--- config.mk ---
export PLATFORM = asap7
export DESIGN_NAME = fifo_drain_packer
export DESIGN_NICKNAME = d
export VERILOG_FILES = /design/src/rtl/fifo_drain_packer.sv
export SDC_FILE = /design/constraint.sdc
export NUM_CORES = 1
export LEC_CHECK = 0
export BUFFER_PORTS_ARGS = -buffer_cell BUFx2_ASAP7_75t_R
export CAP_MARGIN = 20
export CORE_ASPECT_RATIO = 1.2
export CORE_MARGIN = 1
export CORE_UTILIZATION = 30
export CORNER = BC
export DETAILED_ROUTE_END_ITERATION = 16
export GPL_ROUTABILITY_DRIVEN = 0
export SLEW_MARGIN = 20
export SYNTH_ARGS = -nofsm -noshare
export SYNTH_HDL_FRONTEND = slang
export SYNTH_SLANG_ARGS = --single-unit
--- constraint.sdc ---
# times in ps, capacitances in fF
create_clock -name clk -period 580 [get_ports clk]
set_clock_uncertainty 15 [all_clocks]
set_input_delay 116 -clock clk [delete_from_list [all_inputs] [get_ports clk]]
set_output_delay 116 -clock clk [all_outputs]
set_load 0.5 [all_outputs]
--- src/rtl/fifo_drain_packer.sv ---
// ----------------------------------------------------------------------------
// fifo_drain_packer
//
// Drains words from an upstream synchronous FIFO one at a time and presents
// them downstream as fixed-length packets (PKT_LEN payload words) with
// start-of-packet / end-of-packet markers. It also keeps a running count of
// completed packets.
//
// Optional feature (macro FIFO_DRAIN_PACKER_CHECKSUM_EN):
//   When defined, every packet is followed by one extra checksum word. That
//   word is the XOR of the payload words, and pkt_eop moves onto it.
//   When undefined, pkt_eop marks payload word PKT_LEN-1 and there is no
//   checksum logic.
//
// Handshake: a packet word transfers on a rising edge where pkt_valid and
// pkt_ready are both high. pkt_data/pkt_sop/pkt_eop hold steady while
// pkt_valid is high and pkt_ready is low. pkt_ready is ignored while
// pkt_valid is low.
//
// Ports
//   clk            in   clock, rising edge
//   rst_n          in   asynchronous active-low reset
//   fifo_empty     in   upstream FIFO empty flag
//   fifo_data_out  in   upstream FIFO read data, valid one cycle after read
//   fifo_rd_en     out  upstream FIFO read strobe
//   pkt_valid      out  packet word valid
//   pkt_ready      in   downstream ready
//   pkt_data       out  packet word
//   pkt_sop        out  first word of packet
//   pkt_eop        out  last word of packet
//   pkt_count      out  completed packets (wraps at 16 bits)
//   dbg_state      out  current FSM state (FETCH=0, LOAD=1, SEND=2, TRAIL=3)
// ----------------------------------------------------------------------------
module fifo_drain_packer #(
    parameter int DATA_WIDTH = 16,
    parameter int PKT_LEN    = 4
) (
    input  logic                  clk,
    input  logic                  rst_n,
    input  logic                  fifo_empty,
    input  logic [DATA_WIDTH-1:0] fifo_data_out,
    output logic                  fifo_rd_en,
    output logic                  pkt_valid,
    input  logic                  pkt_ready,
    output logic [DATA_WIDTH-1:0] pkt_data,
    output logic                  pkt_sop,
    output logic                  pkt_eop,
    output logic [15:0]           pkt_count,
    output logic [1:0]            dbg_state
);

    typedef enum logic [1:0] {
        FETCH = 2'd0,
        LOAD  = 2'd1,
        SEND  = 2'd2,
        TRAIL = 2'd3
    } state_t;

    localparam logic [7:0] LAST_IDX = 8'(PKT_LEN - 1);

    state_t                r_state;
    state_t                w_next_state;
    logic                  r_run;
    logic [7:0]            r_word_idx;
    logic [DATA_WIDTH-1:0] r_data;
    logic [15:0]           r_pkt_count;
    logic                  w_last;
    logic                  w_hs;
`ifdef FIFO_DRAIN_PACKER_CHECKSUM_EN
    logic [DATA_WIDTH-1:0] r_checksum;
`endif

    assign w_last    = (r_word_idx == LAST_IDX);
    assign w_hs      = pkt_valid && pkt_ready;
    assign pkt_count = r_pkt_count;
    assign dbg_state = r_state;

    // Next state and outputs.
    // r_run stays low until the first edge after reset release. That keeps
    // fifo_rd_en low until then, even though the reset state is FETCH.
    always_comb begin
        w_next_state = r_state;
        fifo_rd_en   = 1'b0;
        pkt_valid    = 1'b0;
        pkt_sop      = 1'b0;
        pkt_eop      = 1'b0;
        pkt_data     = r_data;
        case (r_state)
            FETCH: begin
                fifo_rd_en = r_run && !fifo_empty;
                if (fifo_rd_en) begin
                    w_next_state = LOAD;
                end
            end
            LOAD: begin
                w_next_state = SEND;
            end
            SEND: begin
                pkt_valid = 1'b1;
                pkt_sop   = (r_word_idx == 8'd0);
`ifdef FIFO_DRAIN_PACKER_CHECKSUM_EN
                if (pkt_ready) begin
                    w_next_state = w_last ? TRAIL : FETCH;
                end
`else
                pkt_eop = w_last;
                if (pkt_ready) begin
                    w_next_state = FETCH;
                end
`endif
            end
`ifdef FIFO_DRAIN_PACKER_CHECKSUM_EN
            TRAIL: begin
                pkt_valid = 1'b1;
                pkt_eop   = 1'b1;
                pkt_data  = r_checksum;
                if (pkt_ready) begin
                    w_next_state = FETCH;
                end
            end
`endif
            default: begin
                w_next_state = FETCH;
            end
        endcase
    end

    always_ff @(posedge clk or negedge rst_n) begin
        if (!rst_n) begin
            r_state     <= FETCH;
            r_run       <= 1'b0;
            r_word_idx  <= 8'd0;
            r_data      <= '0;
            r_pkt_count <= 16'd0;
`ifdef FIFO_DRAIN_PACKER_CHECKSUM_EN
            r_checksum  <= '0;
`endif
        end else begin
            r_run   <= 1'b1;
            r_state <= w_next_state;

            // FIFO read data arrives the cycle after the read strobe.
            // That cycle is LOAD.
            if (r_state == LOAD) begin
                r_data <= fifo_data_out;
`ifdef FIFO_DRAIN_PACKER_CHECKSUM_EN
                r_checksum <= r_checksum ^ fifo_data_out;
`endif
            end

            if (w_hs && (r_state == SEND)) begin
                if (!w_last) begin
                    r_word_idx <= r_word_idx + 8'd1;
                end
`ifndef FIFO_DRAIN_PACKER_CHECKSUM_EN
                else begin
                    r_word_idx <= 8'd0;
                end
`endif
            end

`ifdef FIFO_DRAIN_PACKER_CHECKSUM_EN
            if (w_hs && (r_state == TRAIL)) begin
                r_word_idx <= 8'd0;
                r_checksum <= '0;
            end
`endif

            if (w_hs && pkt_eop) begin
                r_pkt_count <= r_pkt_count + 16'd1;
            end
        end
    end

endmodule

# After elaboration in Yosys (flattened, before gate mapping)
# Cells that the tools add are included.
[word_totals]
regBits = 43
in_bits = 20
out_inout_bits = 38
elab_cells = 28
[classes]
n_addsub = 2
n_eq_ne = 5
muxes = 8
reduce_logical = 8
[op_table]
columns = ["cell", "n"]
rows = [
  ["adder 16 x 1 -> 16 bit, second input constant", 1],
  ["adder 8 x 1 -> 8 bit, second input constant", 1],
  ["== test 8 x 2 -> 1 bit, second input constant", 1],
  ["logical NOT 8 bit", 1],
  ["two-way mux 8 bit", 1],
  ["case mux 2 bit (3 select lines)", 1],
  ["logical AND 1 bit", 4],
  ["two-way mux 1 bit", 4],
  ["two-way mux 2 bit", 2],
  ["!= test 2 bit, second input constant", 2],
  ["== test 2 x 1 -> 1 bit, second input constant", 1],
  ["== test 2 bit, second input constant", 1],
  ["logical NOT 2 bit", 1],
  ["AND reduction 2 bit", 1],
  ["logical NOT 1 bit", 1],
]

# Longest topological paths before layout
[logic_depth]
depth_word = 4
ltp_mapped = 5
ltp_nobuf = 4

# Worst setup path before layout
# OpenSTA, ideal clock, no wires.
[synth_timing]
path_type = "register to output"
start = "register r_word_idx[4]"
end = "output pkt_eop"
t_arrival_ps = 157.6
required_ps = 449.0
setup_slack_ps = 291.4
stages_incl_launch_ff = 6
n_path_buf = 1
cell_sequence = "DFFASRHQNx1 > AND4x1 > NAND2x1 > BUFx2 > OR5x1 > INVx1"
[synth_via]
elab_chain_len = 2
[synth_rtl]
columns = ["item", "line", "source"]
rows = [
  ["start, declared", "64", "logic [7:0] r_word_idx;"],
  ["start signal, assigned", "153", "r_word_idx <= r_word_idx + 8'd1;"],
  ["== test 8 x 2 -> 1 bit", "73", "assign w_last = (r_word_idx == LAST_IDX);"],
  ["two-way mux 1 bit", "88", "case (r_state)"],
  ["end, declared", "47", "output logic pkt_eop,"],
]
# Every way passes these cells.

# Worst setup path in the final report
# Ends and elaborated chain as after synthesis.

==> Flow_metrics.wiki <==
{| class="wikitable"
! Metric !! Value
|-
| Final total power || 0.320 mW
|-
| Setup Total Neg Slack || 0 ps
|-
| Worst hold path type || reg -> reg
|-
| DIE HEIGHT || roughly 13 microns
|-
| Port Buffers || 57
|-
| Number of standard-cell rows in the floorplan || 40
|-
| Slew at the pin closest to its max-slew limit || 150 ps
|-
| Worst flop-to-flop path startpoint || dbg_state[0]$_DFFE_PN0P_
|-
| Net count reported at finish || 312
|-
| Static Leak || 16.9 nW
|-
| Final setup vio count || 0
|-
| Worst slack on hold paths || 27.2 ps
|-
| Max-cap violations || 0
|-
| Startpoint-to-endpoint class of the critical path || reg -> out
|-
| Width of the die || 11.1 microns
|-
| Synth area leaders || DFFASRHQNx1 (55%), INVx1 (5.6%), AO21x1 (5.0%), NOR2x1 (5.0%), XNOR2x1 (4.7%)
|-
| Most area-hungry cell type in the Yosys netlist || DFFASRHQNx1
|-
| DRT Wirelength || 538 microns
|-
| Xor/xnor cell area share of the yosys netlist || 0.117
|-
| Peak VDD IR || 2.44 mV
|-
| DRC violations left || 0
|-
| Number of placed I/O pins || 58
|-
| Number of different library cells in the post-synthesis netlist || 20
|-
| Dpl hpwl || 393 microns
|-
| Fraction of the mapped netlist area in adder cells || 0
|-
| End point of the critical path || pkt_eop
|-
| Area grow syn2layout || 29.4%
|-
| RSZ-0062 raised after global routing || false
|-
| CTS tree || done
|-
| Iteration-0 DRC Markers || 36
|-
| Compound-cell area share of the yosys netlist || 0.0578
|-
| Post-CTS setup buffer count || 0
|-
| Final critical-path share of the clock period || 0.602
|-
| Avg Synthesized Cell Area || 0.155 sq um
|-
| Number of gates on the worst path with buffers counted || 5
|-
| Most used standard cells in the synthesized netlist || DFFASRHQNx1 (43), INVx1 (38), AO21x1 (17), NOR2x1 (17), OR4x1 (11)
|-
| Number of sinks driven by the clock tree || 43
|-
| Total number of vias || 1957
|-
| Worst reg2reg endpoint || r_word_idx[7]$_DFFE_PN0P_
|-
| Number of buffers inserted for hold repair after clock tree synthesis || 0
|-
| Worst slew margin || 0.532
|-
| FF-to-FF setup slack || 340 ps
|-
| Pwr dens || 8310 nW/um^2
|-
| CTS H-tree depth || 2
|-
| Synth Instances || 192
|-
| Fraction of registers with async set/reset || 1.00
|-
| Leading cell type by number of instances after synthesis || DFFASRHQNx1
|-
| Clock tree root buffer cell || BUFx4
|-
| Delay-heaviest family, CP || simple AND/OR/NAND/NOR gates
|-
| FILL cells || 540
|-
| Number of buffers inserted during clock tree synthesis || 5
|-
| Starting density of the core || 0.306
|-
| Number of synthesis warnings || 1
|-
| Critical Path Start || r_word_idx[4]$_DFFE_PN0P_
|-
| Max Fclk || 2.86 GHz
|-
| First-pass detailed-route iteration total || 2
|-
| Antenna Diode Count || 0
|-
| Netlist Area Pre-Place || a little under 30 sq um
|-
| Reg clk slew, reported paths || 19 ps
|-
| Vias in the first global route || 1837
|-
| Wire length per cell || 1.44 microns
|-
| Worst-case setup margin in the final layout || roughly 230 ps
|-
| Number of hold-slack violations in the final timing report || 0
|-
| Synthesis-stage register bit count || 43
|-
| Sort of element at the end of the critical path || output port
|-
| Remaining Overflow, GRT || 0
|-
| Die footprint || between 100 and 150 sq um
|-
| Total core area || around 97 sq um
|-
| Combinational family with the most area after synthesis || simple AND/OR/NAND/NOR gates
|-
| List of cells traversed by the critical path || AND4x1 -> NAND2x1 -> OR5x1 -> INVx1 -> BUFx2
|-
| Area of all sequential standard cells || 16.3 sq um
|-
| Clock insertion delay at the later pin of the skew report || roughly 43 ps
|-
| Via density per instance || 5.25
|-
| Tmin final || 349 ps
|-
| Sequential cell area fraction in the yosys report || 0.547
|-
| Longest Clk Path Bufs || 2
|-
| Critical Path RT || between 400 and 500 ps
|-
| Share of final-layout standard cells stronger than drive strength 1 || 0.304
|-
| Maximum fanout along the worst path || 17
|-
| Cell with the largest stage delay on the worst path || DFFASRHQNx1
|-
| Sum of buffers and inverters on the critical path || 2
|-
| Leading register cell type out of synthesis || DFFASRHQNx1
|-
| Overall fraction of global-route tracks in use || 0.0473
|-
| Antenna Nets Post-Route || 0
|-
| Core utilization of the finished layout || 0.396
|-
| Area used by multi-input combinational logic || about 11 sq um
|-
| Result of the run || completed
|-
| Simple-gate share of the synthesized area || 0.200
|-
| Critical path arrival || 218 ps
|-
| First-pass GRT wire length || 862 microns
|-
| Share of the synthesized area in the top cell type || 0.547
|-
| Max Transition Viols Final || 0
|-
| Resized cells post-CTS || 0
|-
| Count of cells along the worst register-to-register path || 4
|-
| Largest stage delay, worst path || roughly 53 ps
|-
| Maximum number of pins on one net before global-route repair || 44
|-
| Critical Path Source Type || flip-flop
|-
| Setup slack at placement || about 270 ps
|}
cell type report:
type,instances,area share
clock buffers,8,0.0242
inverters,39,0.0450
multi-input cells,102,0.290
flip-flops and latches,43,0.423
well taps,80,0.0605
tie cells,44,0.0499
repair buffers,57,0.108
cell families (layout without fill, tap and decap cells):
logic type,after synthesis,count (layout)
other cells,1,44
simple gates,62,62
xor+xnor,21,21
compound gates,19,19
buf+inv,46,104
flops,43,43
flip-flops by register name (all words and copies together), names as in the netlist:
signal and flops:
dbg_state 2, r_word_idx 8, pkt_data 16, r_run 1, pkt_count 16
worst min path at each step:
stage                              startpoint                   endpoint  cells after the start
finish              pkt_count[15]$_DFFE_PN0P_  pkt_count[15]$_DFFE_PN0P_                      2
global route                  r_run$_DFF_PN0_   dbg_state[0]$_DFFE_PN0P_                      2
CTS                           r_run$_DFF_PN0_   dbg_state[0]$_DFFE_PN0P_                      2
detailed placement  pkt_count[15]$_DFFE_PN0P_  pkt_count[15]$_DFFE_PN0P_                      2
global placement    pkt_count[15]$_DFFE_PN0P_  pkt_count[15]$_DFFE_PN0P_                      2
floorplan           pkt_count[15]$_DFFE_PN0P_  pkt_count[15]$_DFFE_PN0P_                      2
layer usage:
layer,global-route usage,routed length (microns),vias to the layer above
M2,0.104,213,1063
M3,0.0889,247,100
M1,-,-,761
M4,0.0222,51,33
M7,0,0,-
M6,0,0,0
M5,0.0190,25,0
power by group:
part | internal (mW) | leakage [nW] | total (mW) | switching (mW)
registers | 0.132 | 5.02 | 0.157 | 0.0248
clock network | 0.0383 | 0.728 | 0.0732 | 0.0349
logic | 0.0526 | 11.2 | 0.0899 | 0.0373
worst register-to-register path: cells and delay by family, from the launching register on:
family	cells	stage delay, ps
simple gates	2	124
flops	1	54
xor+xnor	1	26
buf+inv	1	11
per-stage QoR:
step           std cells  cell area [sq um]
3_3_place_gp         365               37.6
5_1_grt              373               38.5
4_1_cts              373               38.5
2_1_floorplan        235               31.7
3_5_place_dp         365               37.6
6_report             373               38.5
cells in the final DEF, fill, tap and decap left out:
cell         count
BUFx2           58
TIEHIx1         44
DFFASRHQNx1     43
INVx1           38
NOR2x1          17
AO21x1          17
OR4x1           11
OR5x1           10
XNOR2x1          8
XNOR2x2          8
OR3x1            7
AND2x2           6
XOR2x2           5
BUFx4            5
AND4x1           4
NAND2x1          3
OR2x2            3
OAI21x1          2
BUFx8            2
INVx3            1
OR4x2            1
(Power assumes the default switching activity.)
